==> config.mk <==
export PLATFORM = asap7
export DESIGN_NAME = period_chain
export DESIGN_NICKNAME = d
export VERILOG_FILES = /design/src/rtl/pc_pkg.sv /design/src/rtl/period_divider.sv /design/src/rtl/period_chain.sv
export SDC_FILE = /design/constraint.sdc
export NUM_CORES = 1
export LEC_CHECK = 0
export BUFFER_PORTS_ARGS = -buffer_cell BUFx4_ASAP7_75t_R
export CORE_UTILIZATION = 56
export CORNER = TC
export DETAILED_ROUTE_END_ITERATION = 10
export GPL_ROUTABILITY_DRIVEN = 0
export PLACE_DENSITY = 0.79
export RECOVER_POWER = 100
export SYNTH_ARGS = -nofsm -noshare
export SYNTH_HDL_FRONTEND = slang
export SYNTH_SLANG_ARGS = --single-unit
==> constraint.sdc <==
# times in ps, capacitances in fF
create_clock -name clk -period 520 [get_ports clk]
set_clock_uncertainty 20 [all_clocks]
set_input_delay 0 -clock clk [delete_from_list [all_inputs] [get_ports clk]]
set_output_delay 0 -clock clk [all_outputs]
set_load 5 [all_outputs]
==> src/rtl/pc_pkg.sv <==
// rtl/pc_pkg.sv - shared state encoding and sizing helper for period_chain
package pc_pkg;

  typedef enum logic [1:0] {
    IDLE = 2'd0,
    FILL = 2'd1,
    RUN  = 2'd2
  } pc_state_t;

  // Fill counter must hold STAGES-1; the extra bit keeps STAGES=1 legal.
  function automatic int fill_width(input int stages);
    return $clog2(stages) + 1;
  endfunction

endpackage

==> src/rtl/period_divider.sv <==
// rtl/period_divider.sv - programmable cycle divider with combinational fire
module period_divider #(
  parameter int PERIOD_W = 8
) (
  input  logic                clk,
  input  logic                reset,
  input  logic                clear,
  input  logic                enable,
  input  logic [PERIOD_W-1:0] period,
  output logic [PERIOD_W-1:0] cnt,
  output logic                fire
);

  logic [PERIOD_W-1:0] r_cnt;
  logic                w_active;

  assign w_active = enable && (period != '0);
  // >= rather than == so a period lowered below the running count fires at once
  assign fire     = w_active && (r_cnt >= (period - PERIOD_W'(1)));
  assign cnt      = r_cnt;

  always_ff @(posedge clk) begin
    if (reset || clear) begin
      r_cnt <= '0;
    end else if (w_active) begin
      r_cnt <= fire ? '0 : r_cnt + PERIOD_W'(1);
    end
  end

endmodule

==> src/rtl/period_chain.sv <==
// rtl/period_chain.sv - loadable periodic counter feeding an increment chain
module period_chain
  import pc_pkg::*;
#(
  parameter int WIDTH    = 32,
  parameter int STAGES   = 3,
  parameter int PERIOD_W = 8
) (
  input  logic                    clk,
  input  logic                    reset,
  input  logic                    load,
  input  logic [WIDTH-1:0]        load_val,
  input  logic                    run,
  input  logic [PERIOD_W-1:0]     period,
  output logic [STAGES*WIDTH-1:0] stage_out,
  output logic                    tick,
  output logic                    valid
);

  localparam int FILL_W = fill_width(STAGES);

  pc_state_t           r_state;
  pc_state_t           w_state_nxt;
  logic [FILL_W-1:0]   r_fill;
  logic [FILL_W-1:0]   w_fill_nxt;
  logic                r_valid;
  logic                w_valid_nxt;
  logic                r_tick;
  logic                w_fire;
  logic                w_div_en;
  logic [PERIOD_W-1:0] w_cnt;
  logic [WIDTH-1:0]    r_stage [STAGES];

  assign w_div_en = (r_state == RUN) && run;

  period_divider #(
    .PERIOD_W (PERIOD_W)
  ) u_div (
    .clk    (clk),
    .reset  (reset),
    .clear  (load),
    .enable (w_div_en),
    .period (period),
    .cnt    (w_cnt),
    .fire   (w_fire)
  );

  always_comb begin
    w_state_nxt = r_state;
    w_fill_nxt  = r_fill;
    w_valid_nxt = r_valid;
    if (load) begin
      if (STAGES > 1) begin
        w_state_nxt = FILL;
        w_fill_nxt  = FILL_W'(STAGES - 1);
        w_valid_nxt = 1'b0;
      end else begin
        w_state_nxt = RUN;
        w_fill_nxt  = '0;
        w_valid_nxt = 1'b1;
      end
    end else if (r_state == FILL) begin
      w_fill_nxt = r_fill - FILL_W'(1);
      if (r_fill <= FILL_W'(1)) begin
        w_fill_nxt  = '0;
        w_state_nxt = RUN;
        w_valid_nxt = 1'b1;
      end
    end
  end

  always_ff @(posedge clk) begin
    if (reset) begin
      r_state    <= IDLE;
      r_fill     <= '0;
      r_valid    <= 1'b0;
      r_tick     <= 1'b0;
      r_stage[0] <= '0;
    end else begin
      r_state <= w_state_nxt;
      r_fill  <= w_fill_nxt;
      r_valid <= w_valid_nxt;
      // load wins over a tick falling due in the same cycle
      r_tick  <= w_fire && !load;
      if (load) begin
        r_stage[0] <= load_val;
      end else if (w_fire) begin
        r_stage[0] <= r_stage[0] + WIDTH'(1);
      end
    end
  end

  genvar k;
  generate
    for (k = 1; k < STAGES; k++) begin : g_chain
      always_ff @(posedge clk) begin
        if (reset) begin
          r_stage[k] <= '0;
        end else begin
          r_stage[k] <= r_stage[k-1] + WIDTH'(1);
        end
      end
    end
    for (k = 0; k < STAGES; k++) begin : g_out
      assign stage_out[k*WIDTH +: WIDTH] = r_stage[k];
    end
  endgenerate

  assign tick  = r_tick;
  assign valid = r_valid;

endmodule

==> asap7_excerpts/config.mk <==
# Excerpt of asap7/config.mk
# A value set with ?= is a default, which the design's own settings replace.
export DONT_USE_CELLS          = *x1p*_ASAP7* *xp*_ASAP7*
export DONT_USE_CELLS          += SDF* ICG*
export IO_PLACER_H             ?= M4
export IO_PLACER_V             ?= M5
export MIN_ROUTING_LAYER       ?= M2
export MIN_CLK_ROUTING_LAYER   ?= M4
export MAX_ROUTING_LAYER       ?= M7
==> asap7_excerpts/tech.lef <==
# Excerpt of asap7/lef/asap7_tech_1x_201209.lef
LAYER M2
  TYPE ROUTING ;
  DIRECTION HORIZONTAL ;
  WIDTH 0.018 ;
  PITCH 0.045 0.036 ;
END M2
LAYER M3
  TYPE ROUTING ;
  DIRECTION VERTICAL ;
  PITCH 0.036 ;
  WIDTH 0.018 ;
END M3
LAYER M4
  TYPE ROUTING ;
  DIRECTION HORIZONTAL ;
  PITCH 0.048 ;
  WIDTH 0.024 ;
END M4
LAYER M5
  TYPE ROUTING ;
  DIRECTION VERTICAL ;
  PITCH 0.048 ;
  WIDTH 0.024 ;
END M5
LAYER M6
  TYPE ROUTING ;
  DIRECTION HORIZONTAL ;
  PITCH 0.064 ;
  WIDTH 0.032 ;
END M6
LAYER M7
  TYPE ROUTING ;
  DIRECTION VERTICAL ;
  PITCH 0.064 ;
  WIDTH 0.032 ;
  TYPE ROUTING ;
  DIRECTION VERTICAL ;
END M7
# Excerpt of asap7/lef/asap7sc7p5t_28_R_1x_220121a.lef
SITE asap7sc7p5t
  CLASS CORE ;
  SIZE 0.054 BY 0.270 ;
END asap7sc7p5t
==> asap7_excerpts/setRC.tcl <==
# Excerpt of asap7/setRC.tcl
# kohm/um and fF/um, for estimates until the routed wires are extracted.
set_layer_rc -layer M2 -resistance 4.62311E-02 -capacitance 1.84542E-01
set_layer_rc -layer M3 -resistance 3.63251E-02 -capacitance 1.53955E-01
set_layer_rc -layer M4 -resistance 2.03083E-02 -capacitance 1.89434E-01
set_layer_rc -layer M5 -resistance 1.93005E-02 -capacitance 1.71593E-01
set_layer_rc -layer M6 -resistance 1.18619E-02 -capacitance 1.76146E-01
set_layer_rc -layer M7 -resistance 1.25311E-02 -capacitance 1.47030E-01
set_wire_rc -signal -resistance 3.23151E-02 -capacitance 1.73323E-01
set_wire_rc -clock -resistance 5.13971E-02 -capacitance 1.44549E-01
==> asap7_excerpts/cells.lib <==
/* Excerpt of the cell library that the flow read, with its values unchanged. It holds, for a
   selection of cell families, the type with the most instances after synthesis of the first run.
   Some cells of the worst setup path after synthesis of the first run are included. Some of that
   path's arcs have their delay table, with only the index points near the path's slews and loads.
   Of an arc's conditions, only those that set its delay on the path are kept. All files have the
   units and conditions of the first. Other cells, attributes and tables are omitted. */
/* asap7/lib/NLDM/asap7sc7p5t_INVBUF_RVT_TT_nldm_220122.lib.gz */
library (asap7sc7p5t_INVBUF_RVT_TT_nldm_211120) {
  delay_model : table_lookup;
  capacitive_load_unit (1,ff);
  leakage_power_unit : "1pW";
  time_unit : "1ps";
  voltage_unit : "1V";
  input_threshold_pct_fall : 50;
  input_threshold_pct_rise : 50;
  nom_temperature : 25;
  nom_voltage : 0.7;
  output_threshold_pct_fall : 50;
  output_threshold_pct_rise : 50;
  slew_lower_threshold_pct_fall : 10;
  slew_lower_threshold_pct_rise : 10;
  slew_upper_threshold_pct_fall : 90;
  slew_upper_threshold_pct_rise : 90;
  operating_conditions (PVT_0P7V_25C) {
    process : 1;
    temperature : 25;
    voltage : 0.7;
  }
  cell (INVx1_ASAP7_75t_R) {
    area : 0.04374;
    leakage_power () {
      value : 51.1588;
    }
    pin (Y) {
      direction : output;
      function : "!A";
      max_capacitance : 46.08;
    }
    pin (A) {
      direction : input;
      capacitance : 0.619928;
      rise_capacitance : 0.619928;
      fall_capacitance : 0.619647;
    }
  }
}
/* asap7/lib/NLDM/asap7sc7p5t_SEQ_RVT_TT_nldm_220123.lib */
library (asap7sc7p5t_SEQ_RVT_TT_nldm_220123) {
  lu_table_template (delay_template_7x7) {
    variable_1 : input_net_transition;
    variable_2 : total_output_net_capacitance;
  }
  cell (DFFHQNx1_ASAP7_75t_R) {
    area : 0.2916;
    leakage_power () {
      value : 229.737;
    }
    pin (QN) {
      direction : output;
      function : "IQN";
      max_capacitance : 46.08;
      timing () {
        related_pin : "CLK";
        timing_sense : non_unate;
        timing_type : rising_edge;
        cell_fall (delay_template_7x7) {
          index_1 ("5, 10");
          index_2 ("1.44, 2.88, 5.76");
          values ( \
            "50.6291, 58.9449, 71.3712", \
            "52.3665, 60.6831, 73.1098" \
          );
        }
      }
    }
    pin (CLK) {
      direction : input;
      capacitance : 0.474736;
      rise_capacitance : 0.474467;
      fall_capacitance : 0.474736;
    }
    pin (D) {
      direction : input;
      capacitance : 0.558822;
      rise_capacitance : 0.558822;
      fall_capacitance : 0.555706;
    }
    ff (IQN,IQNN) {
      clocked_on : "CLK";
      next_state : "!D";
    }
  }
}
/* asap7/lib/NLDM/asap7sc7p5t_SIMPLE_RVT_TT_nldm_211120.lib.gz */
library (asap7sc7p5t_SIMPLE_RVT_TT_nldm_211120) {
  lu_table_template (delay_template_7x7_x1) {
    variable_1 : input_net_transition;
    variable_2 : total_output_net_capacitance;
  }
  cell (AND2x4_ASAP7_75t_R) {
    area : 0.1458;
    pin (Y) {
      direction : output;
      function : "(A * B)";
      max_capacitance : 184.32;
      timing () {
        related_pin : "B";
        timing_sense : positive_unate;
        timing_type : combinational;
        cell_rise (delay_template_7x7_x1) {
          index_1 ("20, 40, 80");
          index_2 ("2.88, 5.76, 11.52");
          values ( \
            "23.3771, 26.9482, 33.2286", \
            "28.2726, 31.9331, 38.3142", \
            "34.775, 38.4717, 44.768" \
          );
        }
      }
    }
    pin (A) {
      direction : input;
      capacitance : 1.02282;
      rise_capacitance : 1.02282;
      fall_capacitance : 1.00014;
    }
    pin (B) {
      direction : input;
      capacitance : 0.986417;
      rise_capacitance : 0.98545;
      fall_capacitance : 0.986417;
    }
  }
  cell (AND3x1_ASAP7_75t_R) {
    area : 0.08748;
    leakage_power () {
      value : 100.76;
    }
    pin (Y) {
      direction : output;
      function : "(A * B * C)";
      max_capacitance : 46.08;
    }
    pin (A) {
      direction : input;
      capacitance : 0.589755;
      rise_capacitance : 0.589102;
      fall_capacitance : 0.589755;
    }
    pin (B) {
      direction : input;
      capacitance : 0.553015;
      rise_capacitance : 0.553015;
      fall_capacitance : 0.541101;
    }
    pin (C) {
      direction : input;
      capacitance : 0.55229;
      rise_capacitance : 0.55229;
      fall_capacitance : 0.539277;
    }
  }
  cell (NAND2x1_ASAP7_75t_R) {
    area : 0.08748;
    leakage_power () {
      value : 91.2355;
    }
    pin (Y) {
      direction : output;
      function : "(!A) + (!B)";
      max_capacitance : 46.08;
    }
    pin (A) {
      direction : input;
      capacitance : 0.990183;
      rise_capacitance : 0.990183;
      fall_capacitance : 0.953971;
    }
    pin (B) {
      direction : input;
      capacitance : 0.990331;
      rise_capacitance : 0.988843;
      fall_capacitance : 0.990331;
    }
  }
  cell (OR5x1_ASAP7_75t_R) {
    area : 0.11664;
    pin (Y) {
      direction : output;
      function : "(A) + (B) + (C) + (D) + (E)";
      max_capacitance : 46.08;
      timing () {
        related_pin : "E";
        timing_sense : positive_unate;
        timing_type : combinational;
        cell_fall (delay_template_7x7_x1) {
          index_1 ("20, 40, 80");
          index_2 ("2.88, 5.76, 11.52");
          values ( \
            "60.2208, 72.0801, 92.6114", \
            "63.4548, 75.3126, 95.836", \
            "68.4875, 80.4544, 101.062" \
          );
        }
      }
    }
    pin (A) {
      direction : input;
      capacitance : 0.516661;
      rise_capacitance : 0.516661;
      fall_capacitance : 0.515297;
    }
    pin (B) {
      direction : input;
      capacitance : 0.469667;
      rise_capacitance : 0.458156;
      fall_capacitance : 0.469667;
    }
    pin (C) {
      direction : input;
      capacitance : 0.468006;
      rise_capacitance : 0.456165;
      fall_capacitance : 0.468006;
    }
    pin (D) {
      direction : input;
      capacitance : 0.468636;
      rise_capacitance : 0.457041;
      fall_capacitance : 0.468636;
    }
    pin (E) {
      direction : input;
      capacitance : 0.505944;
      rise_capacitance : 0.493509;
      fall_capacitance : 0.505944;
    }
  }
  cell (XNOR2x1_ASAP7_75t_R) {
    area : 0.17496;
    pin (Y) {
      direction : output;
      function : "(A * B) + (!A * !B)";
      max_capacitance : 46.08;
      timing () {
        related_pin : "B";
        timing_sense : negative_unate;
        timing_type : combinational;
        when : "!A";
        cell_rise (delay_template_7x7_x1) {
          index_1 ("10, 20, 40");
          index_2 ("0.72, 1.44");
          values ( \
            "11.5028, 14.4283", \
            "13.9732, 17.0987", \
            "17.5456, 21.2578" \
          );
        }
      }
    }
    pin (A) {
      direction : input;
      capacitance : 1.51956;
      rise_capacitance : 1.48636;
      fall_capacitance : 1.51956;
    }
    pin (B) {
      direction : input;
      capacitance : 1.51635;
      rise_capacitance : 1.50544;
      fall_capacitance : 1.51635;
    }
  }
}
# Yosys cells after proc, flatten, opt, wreduce, memory -nomap -nowiden
# Memory sizes are Yosys's and may differ from the RTL's.
# Index checks and enable logic that the tools add are counted.
[totals]
regBits = 14
latchBits = 0
ram_bits = 96
rom_bits = 0
in_bits = 44
out_inout_bits = 98
elab_cells = 53
mem_count = 1
[mem_list]
columns = ["name", "depth", "width", "read_ports", "rd_clocked_by_memory_dff", "wr", "line", "source"]
rows = [
  ["r_stage", 3, 32, 3, 0, 3, "period_chain.sv:32", "logic [WIDTH-1:0] r_stage [STAGES];"],
]
[op_classes]
add_sub_neg = 5
multipliers = 0
div = 0
n_lt_le_gt_ge = 2
n_eq_ne = 2
n_shift = 0
muxes = 21
bitwise_logic = 4
n_reduce_logical = 12
[ops]
columns = ["cell", "count"]
rows = [
  ["$mux 32", 4],
  ["$add 32x1->32 const B", 2],
  ["$mux 1", 13],
  ["$add 8x1->8 const B", 1],
  ["$ge 8x8->1", 1],
  ["$mux 8", 1],
  ["$reduce_bool 8->1", 1],
  ["$sub 8x1->8 const B", 1],
  ["$logic_and 1x1->1", 4],
  ["$mux 2", 2],
  ["$or 1x1->1", 4],
  ["$reduce_and 2->1", 2],
  ["$reduce_bool 2->1", 2],
  ["$le 3x1->1 const B", 1],
  ["$mux 3", 1],
  ["$sub 3x1->3 const B", 1],
  ["$eq 2x1->1 const B", 1],
  ["$eq 2x2->1 const B", 1],
  ["$reduce_or 2->1", 1],
  ["$logic_not 1->1", 1],
  ["$logic_or 1x1->1", 1],
]

# Depth between registers and ports, before layout
# Gate-level depths: netlist of the first run.
[depth]
word_depth = 9
depth_mapped = 10
mapped_depth_nobuf = 7

# Cells and area by module
# Synthesis of the first run repeated with hierarchy kept, for this count alone.
[unflattened]
cells_unflattened = 675
area_unflattened_um2 = 83.252
[by_module_without_submodules]
columns = ["module", "n_inst", "cells_each", "area_per_inst_um2", "seq_area_each_um2"]
rows = [
  ["period_chain", 1, 579, 71.909, 29.743],
  ["period_divider", 1, 96, 11.343, 2.333],
]

# Worst setup path before layout of the first run
# No wires, ideal clock.
[synth_path]
kind = "register to register"
start = "mem r_stage[1][4]"
end = "mem r_stage[2][31]"
setup_time_ps = 14.9
t_arrival_ps = 394.1
required_ps = 485.1
path_slack_ps = 91.0
path_stages_with_launch = 9
n_path_buf = 1
synth_period_minus_slack_ps = 429.0
cell_sequence = "DFFHQNx1 -> OR5x1 -> OR5x1 -> BUFx3 -> OR4x1 -> OR5x1 -> OR4x1 -> XNOR2x1 -> AND2x4"
[synth_rtl]
columns = ["item", "line"]
rows = [
  ["start, declared", "period_chain.sv:32"],
]

# Cells and area after synthesis of the first run, for the excerpt's cell types
[synth_cell_usage]
columns = ["cell", "count", "total_area_um2"]
rows = [
  ["INVx1", 118, 5.161],
  ["DFFHQNx1", 110, 32.076],
  ["AND3x1", 57, 4.986],
  ["NAND2x1", 51, 4.461],
  ["OR5x1", 7, 0.816],
  ["XNOR2x1", 1, 0.175],
  ["AND2x4", 1, 0.146],
  ["types not in the excerpt (25)", 350, 37.092],
  ["total", 695, 84.914],
]

# Slew, load and delay along the worst setup path after synthesis of the first run
# No wires, ideal clock.
[synth_path_start]
kind = "register to register"
launch_clk_at_ps = 0.0
[synth_arcs]
columns = ["cell", "arc", "edges", "input_transition_ps", "load_fF", "arc_delay_ps", "out_arrival_ps"]
rows = [
  ["DFFHQNx1", "CLK -> QN", "rise -> fall", 0.0, 2.38, 54.3, 54.3],
  ["OR5x1", "E -> Y", "fall -> fall", 31.5, 3.07, 62.9, 117.2],
  ["OR5x1", "D -> Y", "fall -> fall", 32.8, 0.63, 49.6, 166.7],
  ["BUFx3", "A -> Y", "fall -> fall", 15.5, 4.74, 25.0, 191.7],
  ["OR4x1", "B -> Y", "fall -> fall", 15.3, 4.18, 52.2, 243.9],
  ["OR5x1", "D -> Y", "fall -> fall", 37.1, 3.17, 63.9, 307.8],
  ["OR4x1", "D -> Y", "fall -> fall", 33.6, 2.06, 48.7, 356.5],
  ["XNOR2x1", "B -> Y", "fall -> rise", 23.5, 0.99, 15.8, 372.3],
  ["AND2x4", "B -> Y", "rise -> rise", 25.2, 0.56, 21.8, 394.1],
]
[synth_capture]
t_arrival_ps = 394.1
required_ps = 485.1
path_slack_ps = 91.0

==> flow_metrics.env, run 1 <==
export IMPL_dr_wl_m4_um=182
export IMPL_yosys_area_top_type_share_pct=37.77
export IMPL_reg2reg_depth=7
export IMPL_maxCapViolCount=0
export IMPL_grt_max_degree=52
export IMPL_min_period_over_period_pct=88.80
export IMPL_fin_area_um2=109.1
export IMPL_cts_sinks=110
export IMPL_cts_resized=0
export IMPL_synthXorXnorAreaFrac_pct=6.439
export IMPL_syn_to_final_growth_pct=28.54
export IMPL_timing_rr_end="r_stage[2][31]"
export IMPL_cp_required_ps=555
export IMPL_cts_buffers=9
export IMPL_critPathKind="flip-flop to flip-flop"
export IMPL_slowest_stage="OR5x1"
export IMPL_synthMostInstantiatedCell="INVx1"
export IMPL_rsz0062_at_grt="false"
export IMPL_drtAntennaViolNets=0
export IMPL_io_pins=142
export IMPL_setup_viol=0
export IMPL_crit_fanout=7
export IMPL_hp_start="period[7]"
export IMPL_postPlaceCellArea_um2=99.67
export IMPL_power_density_nw_per_um2=5103
export IMPL_min_to="u_div.cnt[1]"
export IMPL_hold_viol=0
export IMPL_netlist_area_um2=84.91
export IMPL_status="finished, violations left"
export IMPL_ir_worst_vdd_v=0.002217
export IMPL_finalMaxSlewViolations=52
export IMPL_synthAdderAreaFrac_pct=0
export IMPL_antenna_cells=0
export IMPL_hold_class="input pin to flip-flop"
export IMPL_final_setup_tns_ps=0
export IMPL_crit_path_start_kind="flip-flop"
export IMPL_core_area_um2=148.9
export IMPL_p_int_uw=405.6
export IMPL_dr_total_vias=6807
export IMPL_power_uw=557.0
export IMPL_p_leak_nw=104.1
export IMPL_rrSetupSlack_ps=58
export IMPL_slew_headroom_pct=-41.65
export IMPL_clk_pin_slew_ps=32
export IMPL_ys_warn_count=1
export IMPL_avgSynthCellArea_um2=0.1222
export IMPL_nets=958
export IMPL_io_buffers=141
export IMPL_yosys_area_share_simple_pct=30.32
export IMPL_drc=0
export IMPL_drive_gt1_share_pct=43.63
export IMPL_ys_seq_area_share_pct=37.77
export IMPL_post_cts_setup_buffers=0
export IMPL_routed_wl_mm=1.845
export IMPL_hold_depth=5
export IMPL_drt_m2_wl_um=676
export IMPL_grt_ovfl_total=0
export IMPL_fill_cells=766
export IMPL_endpoint_kind="flip-flop"
export IMPL_cts_tree="done"
export IMPL_synth_compound_area_share_pct=16.28
export IMPL_fin_crit_ps=461.8
export IMPL_syn_inst=695
export IMPL_post_drt_via_cell_ratio=6.746
export IMPL_syn_nets=739
export IMPL_async_reset_ff_share_pct=0
export IMPL_violations="slew limit"
export IMPL_track_usage_pct=10.88
export IMPL_cts_root_buf="BUFx4"
export IMPL_p_seq_share_pct=49.0
export IMPL_timing_rr_start="r_stage[1][4]"
export IMPL_drtIter0Drc=174
export IMPL_dp_final_hpwl_mm=1.330
export IMPL_switching_share_pct=27.17
export IMPL_start_util_pct=57.01
export IMPL_die_x_um=14.31
export IMPL_die_y_um=14.31
export IMPL_multi_input_area_um2=45.04
export IMPL_tightestPinTransition_ps=453.3
export IMPL_synth_cell_types=32
export IMPL_ys_seq_elements=110
export IMPL_power_frac_comb_pct=20.7
export IMPL_fp_row_count=45
export IMPL_wl_m3_um=922
export IMPL_crit_chain="OR5x1 -> OR5x1 -> OR4x1 -> OR5x1 -> OR4x1 -> XNOR2x1 -> AND2x4"
export IMPL_htreeDepth=3
export IMPL_p_switching_uw=151.3
export IMPL_grt_pass1_wl_mm=2.974
export IMPL_synth_top_area_cell="DFFHQNx1"
export IMPL_fmax_mhz=2166
export IMPL_synthTopCellsByArea="DFFHQNx1 38%, INVx1 6.1%, AND3x1 5.9%, XNOR2x2 5.3%, NAND2x1 5.3%"
export IMPL_drtPass1Iterations=6
export IMPL_synth_common_cells="118 x INVx1, 110 x DFFHQNx1, 57 x AND3x1, 51 x NAND2x1, 47 x OR3x1"
export IMPL_grt_pass1_vias=6470
export IMPL_insertion_delay_ps=67
export IMPL_cp_data_arrival_time_ps=496
export IMPL_synthFlopType="DFFHQNx1"
export IMPL_wl_per_cell_um=1.829
export IMPL_synth_comb_area_leader="simple AND/OR/NAND/NOR gates"
export IMPL_crit_path_frequent_cell="OR5x1"
export IMPL_seqCellArea_um2=32.08
export IMPL_clkPwrFrac_pct=30.4
export IMPL_die_area_um2=204.9
export IMPL_cp_slowest_stage_delay_ps=74
export IMPL_cts_max_path_buffers=2
==> cell usage in the layout (no fill, tap or decap), types with 2 or more instances in the layout <==
cell / netlist / routed
AOI221x1: 4 / 4
NOR2x1: 23 / 23
OR2x2: 28 / 28
OR3x1: 47 / 47
BUFx2: 35 / 104
DFFHQNx1: 110 / 110
AND3x1: 57 / 57
OA211x2: 24 / 24
BUFx24: 0 / 2
OR4x1: 27 / 27
BUFx4: 0 / 149
AOI21x1: 9 / 9
AND4x1: 9 / 9
OAI21x1: 25 / 25
AO211x2: 2 / 2
AO221x1: 3 / 3
AO32x1: 2 / 2
AND2x2: 34 / 34
AOI211x1: 9 / 9
OA21x2: 17 / 17
XNOR2x2: 28 / 28
AO21x1: 13 / 13
INVx1: 118 / 118
XOR2x2: 5 / 5
OR5x1: 7 / 7
NAND2x1: 51 / 51
==> cell type report <==
class | instances | area share (%)
multi-input cells | 431 | 41.26
flip-flops and latches | 110 | 29.39
repair buffers | 244 | 20.05
well taps | 90 | 2.404
inverters | 118 | 4.729
clock inverters | 2 | 0.1603
clock buffers | 14 | 2.004
==> power by group through the flow <==
stage | Clock (mW) | Sequential [mW] | Combinational (mW)
detailed placement | 0 | 0.283 | 0.100
global route | 0.175 | 0.274 | 0.119
global placement | 0 | 0.283 | 0.0995
finish | 0.169 | 0.273 | 0.115
floorplan | 0 | 0.281 | 0.0706
CTS | 0.169 | 0.273 | 0.114
==> how the worst max path moves through the flow <==
stage | end | cells after the start | startpoint | slack (ps)
finish | r_stage[2][31] | 7 | r_stage[1][4] | 58
global route | r_stage[2][31] | 7 | r_stage[1][4] | 50
CTS | r_stage[2][31] | 7 | r_stage[1][4] | 62
detailed placement | r_stage[2][31] | 7 | r_stage[1][4] | 66
global placement | r_stage[2][31] | 7 | r_stage[1][4] | 69
floorplan | r_stage[2][31] | 8 | r_stage[1][4] | 91
==> cells by family after synthesis <==
family / Yosys count
AO/OA/AOI/OAI: 112
flip-flops: 110
XOR/XNOR: 34
buffers and inverters: 154
AND/OR/NAND/NOR: 285
==> critical path, delay by kind of cell (launching register included) <==
family | cells | cell delay (ps)
xor+xnor | 1 | 17
simple gates | 6 | 343
flops | 1 | 67
==> routing by layer <==
metal / global-route usage, % / vias to the layer above / part of all wire (%)
M7: 0 / - / 0
M6: 0 / 0 / 0
M5: 3.308 / 0 / 3.5
M4: 2.906 / 87 / 9.9
M3: 22.68 / 453 / 50
M2: 23.85 / 3527 / 37
M1: - / 2740 / -
==> flip-flops by register name, indices dropped and copies added, names as in the netlist <==
| signal | cells |
|---|---|
| r_stage | 96 |
| u_div.cnt | 8 |
| r_fill | 3 |
| r_state | 1 |
| tick | 1 |
| valid | 1 |
==> what timing repair did <==
action | CTS | global route
endpoints found under the hold margin | 51 | 0
setup endpoints to repair | 0 | 0
hold buffers | 99 | 0
==> metrics by stage <==
step	instances	hold WS [ps]	setup slack (ps)	util, %
final	1009	2.652	58.25	73.28
after global routing	1009	2.139	50.29	73.28
after CTS	1009	1.550	61.73	73.35
after detailed placement	894	16.67	65.50	66.92
after global placement	894	16.48	69.28	66.92
after floorplan	695	-11.00	90.98	-
No activity file was read; power rests on OpenSTA's default activity.
==> run 2: changes to the inputs <==
Settings changed: PLACE_DENSITY 0.79 to 0.88.
==> run 2 against run 1 <==
Flip-flop and latch count did not move. Clock-buffer cell count fell by 3. Core utilization fell by 0.27 points. Design area fell by 0.37%. Largest cell class unchanged. The run still ends with slew limit unresolved. Fmax fell by 1.8%.
==> flow_metrics.env, run 2 (synthesis results as in run 1) <==
export IMPL_start_util_pct=57.01
export IMPL_crit_path_start_kind="flip-flop"
export IMPL_reg2reg_depth=9
export IMPL_insertion_delay_ps=68
export IMPL_cts_resized=0
export IMPL_crit_fanout=17
export IMPL_timing_rr_end="r_stage[0][29]"
export IMPL_critPathKind="flip-flop to flip-flop"
export IMPL_p_leak_nw=103.4
export IMPL_cts_root_buf="BUFx4"
export IMPL_cts_tree="done"
export IMPL_final_util_pct=73.01
export IMPL_top_register="r_stage"
export IMPL_die_y_um=14.31
export IMPL_dr_total_vias=6890
export IMPL_hold_depth=5
export IMPL_grt_ovfl_total=0
export IMPL_maxCapViolCount=0
export IMPL_drtAntennaViolNets=0
export IMPL_grt_max_degree=54
export IMPL_antenna_cells=0
export IMPL_drtIter0Drc=181
export IMPL_fin_cells=1009
export IMPL_fin_ws_ps=49.66
export IMPL_die_area_um2=204.9
export IMPL_slew_headroom_pct=-37.62
export IMPL_die_x_um=14.31
export IMPL_dp_final_hpwl_mm=1.368
export IMPL_cts_sinks=110
export IMPL_htreeDepth=3
export IMPL_wl_per_cell_um=1.860
export IMPL_fp_row_count=45
export IMPL_pre_cts_ws_ps=65.88
export IMPL_fmax_mhz=2126
export IMPL_crit_start="u_div.cnt[0]"
export IMPL_largest_reg_flops=96
export IMPL_violations="slew limit"
export IMPL_grt_pass1_vias=6670
export IMPL_cts_buffers=9
export IMPL_routed_wl_mm=1.877
export IMPL_post_drt_via_cell_ratio=6.829
export IMPL_rrSetupSlack_ps=50
export IMPL_power_density_nw_per_um2=4909
export IMPL_drt_m2_wl_um=672
export IMPL_core_area_um2=148.9
export IMPL_grt_pass1_wl_mm=3.064
export IMPL_final_setup_tns_ps=0
export IMPL_nets=958
export IMPL_place_inst=894
export IMPL_drtPass1Iterations=4
export IMPL_layout_commonest_cell="BUFx4"
export IMPL_timing_rr_start="u_div.cnt[0]"
export IMPL_wl_m3_um=948
export IMPL_clk_pin_slew_ps=31
export IMPL_hold_class="input pin to flip-flop"
export IMPL_min_period_over_period_pct=90.45
export IMPL_crit_path_end="r_stage[0][29]"
export IMPL_tightestPinTransition_ps=440.4
export IMPL_setup_viol=0
export IMPL_endpoint_kind="flip-flop"
export IMPL_io_buffers=141
export IMPL_cp_required_ps=556
export IMPL_fin_crit_ps=470.3
export IMPL_finalMaxSlewViolations=52
export IMPL_drc=0
export IMPL_status="finished, violations left"
export IMPL_io_pins=142
export IMPL_final_cell_mix="149 x BUFx4, 118 x INVx1, 110 x DFFHQNx1, 102 x BUFx2, 57 x AND3x1"
export IMPL_dr_wl_m4_um=173
export IMPL_cts_max_path_buffers=2
export IMPL_drive_gt1_share_pct=43.63
export IMPL_hold_viol=0
export IMPL_ir_worst_vdd_v=0.002313
export IMPL_syn_to_final_growth_pct=28.06
export IMPL_rsz0062_at_grt="false"
export IMPL_track_usage_pct=11.18
export IMPL_cp_data_arrival_time_ps=507
## run 2: cell types whose count changed in the layout (fill, tap and decap cells not counted), sizes merged
cell	previous run	this run
BUF	258	255
INV	120	123
## run 2: how the worst min path moves through the flow
| stage | from | endpoint | slack [ps] |
|---|---|---|---|
| floorplan | load_val[23] | r_stage[0][23] | -11 |
| global placement | load_val[15] | r_stage[0][15] | 17 |
| detailed placement | load_val[11] | r_stage[0][11] | 17 |
| CTS | period[7] | u_div.cnt[1] | 0.7 |
| global route | period[5] | u_div.cnt[1] | 0.3 |
| finish | period[5] | u_div.cnt[1] | 5 |
## run 2: worst max-delay path, cell delays in order, from the launching register on
cell and delay (ps):
DFFHQNx1 78, OR3x1 37, AO221x1 39, AND5x1 30
OR3x1 32, AO221x1 53, NAND2x1 43, BUFx2 61
AO211x2 46, BUFx2 18
## run 2: routing by layer
metal / up-vias / track usage (%) / share of wire (%)
M3: 490 / 23.47 / 51
M6: 0 / 0 / 0
M5: 0 / 3.926 / 4.3
M1: 2739 / - / -
M4: 90 / 2.868 / 9.2
M7: - / 0 / 0
M2: 3571 / 23.91 / 36
## run 2: power breakdown
group | switching, mW | leakage [nW] | total (mW) | internal (mW)
sequential | 0.0125 | 24.5 | 0.273 | 0.260
combinational | 0.0552 | 76.4 | 0.115 | 0.0602
clock | 0.0859 | 2.49 | 0.145 | 0.0595
total | 0.154 | 103 | 0.534 | 0.380
## run 2: area by class of cell
class / instances / area [µm²]
fillers: 691 / 40.20
clock inverters: 5 / 0.4666
inverters: 118 / 5.161
clock buffers: 11 / 1.473
well taps: 90 / 2.624
multi-input cells: 431 / 45.04
flip-flops and latches: 110 / 32.08
repair buffers: 244 / 21.90
## run 2: repair_timing
item,4_1_cts,5_1_grt
hold buffers,98,1
setup buffers,0,0
endpoints found under the setup margin,0,0
endpoints found under the hold margin,51,1
## run 2: metrics by stage
| step | power, mW | cell area [µm²] | hold slack, ps |
|---|---|---|---|
| 4_1_cts | 0.5328 | 108.8 | 0.7193 |
| 2_1_floorplan | 0.3512 | 84.91 | -11.00 |
| 3_3_place_gp | 0.3825 | 99.73 | 16.58 |
| 6_report | 0.5338 | 108.7 | 4.627 |
| 3_5_place_dp | 0.3842 | 99.73 | 16.60 |
| 5_1_grt | 0.5464 | 108.7 | 0.3167 |
==> run 3: changes to the inputs <==
Settings changed: CORE_ASPECT_RATIO from default to 0.8, MAX_ROUTING_LAYER from default to M5.
==> run 3 against run 2 <==
The flow now finishes without violations. Total power down 3.5%. Wire length down 0.16%. Via count down 2.3%. Flip-flop and latch count unchanged. Worst hold slack worse by 2.7 ps. Design area down 0.19%. Global-route usage up 3.4 points. Sequential power about the same. Setup slack better by 6.7 ps. Die area up 0.16%. Clock power down 12%. Fmax up 1.5%.
==> flow_metrics.env, run 3 (synthesis results as in run 1) <==
export IMPL_status="complete, no violations"
export IMPL_dr_total_vias=6733
export IMPL_io_buffers=141
export IMPL_grt_pass1_wl_mm=3.011
export IMPL_cp_required_ps=556
export IMPL_core_area_um2=148.1
export IMPL_place_inst=884
export IMPL_die_area_um2=205.2
export IMPL_fin_crit_ps=463.6
export IMPL_hold_class="input pin to flip-flop"
export IMPL_fmax_mhz=2157
export IMPL_tightestPinTransition_ps=234.0
export IMPL_routed_wl_mm=1.874
export IMPL_setup_viol=0
export IMPL_p_seq_share_pct=52.9
export IMPL_cp_data_arrival_time_ps=500
export IMPL_hold_viol=0
export IMPL_start_util_pct=57.32
export IMPL_antenna_cells=0
export IMPL_drtAntennaViolNets=0
export IMPL_top_register="r_stage"
export IMPL_cts_buffers=9
export IMPL_cts_tree="done"
export IMPL_p_int_uw=361.3
export IMPL_wl_per_cell_um=1.876
export IMPL_fin_cells=999
export IMPL_switching_share_pct=29.87
export IMPL_drive_gt1_share_pct=43.74
export IMPL_drtIter0Drc=127
export IMPL_multi_input_area_um2=45.04
export IMPL_final_setup_tns_ps=0
export IMPL_syn_to_final_growth_pct=27.82
export IMPL_layout_commonest_cell="BUFx4"
export IMPL_track_usage_pct=14.61
export IMPL_post_cts_setup_buffers=0
export IMPL_grt_pass1_vias=6481
export IMPL_nets=958
export IMPL_io_pins=142
export IMPL_drtPass1Iterations=4
export IMPL_rsz0062_at_grt="false"
export IMPL_grt_ovfl_total=0
export IMPL_power_frac_comb_pct=22.3
export IMPL_final_cell_mix="150 x BUFx4, 117 x INVx1, 110 x DFFHQNx1, 103 x BUFx2, 57 x AND3x1"
export IMPL_die_y_um=13.01
export IMPL_finalMaxSlewViolations=0
export IMPL_cts_sinks=110
export IMPL_grt_max_degree=52
export IMPL_post_drt_via_cell_ratio=6.740
export IMPL_crit_fanout=22
export IMPL_ir_worst_vdd_v=0.002007
export IMPL_maxCapViolCount=0
export IMPL_cts_root_buf="BUFx4"
export IMPL_largest_reg_flops=96
export IMPL_clkPwrFrac_pct=24.7
export IMPL_critPathKind="flip-flop to flip-flop"
export IMPL_fill_cells=682
export IMPL_fp_row_count=40
export IMPL_p_switching_uw=153.9
export IMPL_insertion_delay_ps=70
export IMPL_drc=0
export IMPL_crit_path_start_kind="flip-flop"
export IMPL_p_leak_nw=102.8
export IMPL_die_x_um=15.77
export IMPL_htreeDepth=3
export IMPL_dp_final_hpwl_mm=1.381
export IMPL_min_period_over_period_pct=89.15
export IMPL_power_density_nw_per_um2=4748
export IMPL_cts_max_path_buffers=2
export IMPL_endpoint_kind="flip-flop"
export IMPL_seqCellArea_um2=32.08
export IMPL_clk_pin_slew_ps=32
export IMPL_slew_headroom_pct=26.87
==> run 3: cell type report <==
| type | instances | area share [%] |
|---|---|---|
| clock buffers | 11 | 0.9807 |
| clock inverters | 5 | 0.8463 |
| inverters | 118 | 4.769 |
| multi-input cells | 431 | 41.50 |
| flip-flops and latches | 110 | 29.55 |
| well taps | 80 | 2.149 |
| repair buffers | 244 | 20.20 |
==> run 3: power by group through the flow <==
stage          Sequential, mW  Combinational [mW]  Clock, mW
3_5_place_dp            0.283               0.101          0
5_1_grt                 0.274               0.119      0.135
4_1_cts                 0.273               0.114      0.128
6_report                0.273               0.115      0.127
2_1_floorplan           0.281              0.0706          0
3_3_place_gp            0.283              0.0996          0
==> run 3: repair_timing <==
item                      in CTS  in global routing
resized for setup              0                  0
hold buffers                  99                  0
hold endpoints to repair      51                  0
==> run 3: per-stage QoR <==
step	setup slack [ps]	utilization (%)	instance area [µm²]	hold slack (ps)	power [mW]
after CTS	59.04	73.30	108.6	0.3200	0.5149
after detailed placement	62.51	67.09	99.38	16.92	0.3843
after global routing	48.01	73.27	108.5	0.2897	0.5278
after floorplan	90.98	-	84.91	-11.00	0.3512
after global placement	69.14	67.09	99.38	16.66	0.3826
final	56.40	73.27	108.5	1.888	0.5153
==> run 3: final timing paths <==
| check | to | from | slack, ps | depth (start not counted) |
|---|---|---|---|---|
| max | r_stage[0][29] | u_div.cnt[0] | 56 | 8 |
| min | u_div.cnt[1] | period[7] | 2 | 5 |
| max reg2reg | r_stage[0][29] | u_div.cnt[0] | 56 | 8 |
| min reg2reg | u_div.cnt[7] | u_div.cnt[7] | 40 | 1 |
==> run 3: layer usage <==
metal | wire, µm | up-vias | global-route usage (%)
M5 | 65 | 0 | 2.669
M1 | - | 2739 | -
M3 | 901 | 465 | 23.29
M4 | 220 | 89 | 3.640
M2 | 687 | 3440 | 24.83
M7 | 0 | - | -
M6 | 0 | 0 | -
==> run 3: critical path: stages (launching register included) <==
cell	delay [ps]
DFFHQNx1	78
OR3x1	37
AO221x1	39
AND5x1	30
OR3x1	32
AO221x1	36
NAND2x1	92
AO211x2	64
BUFx2	19
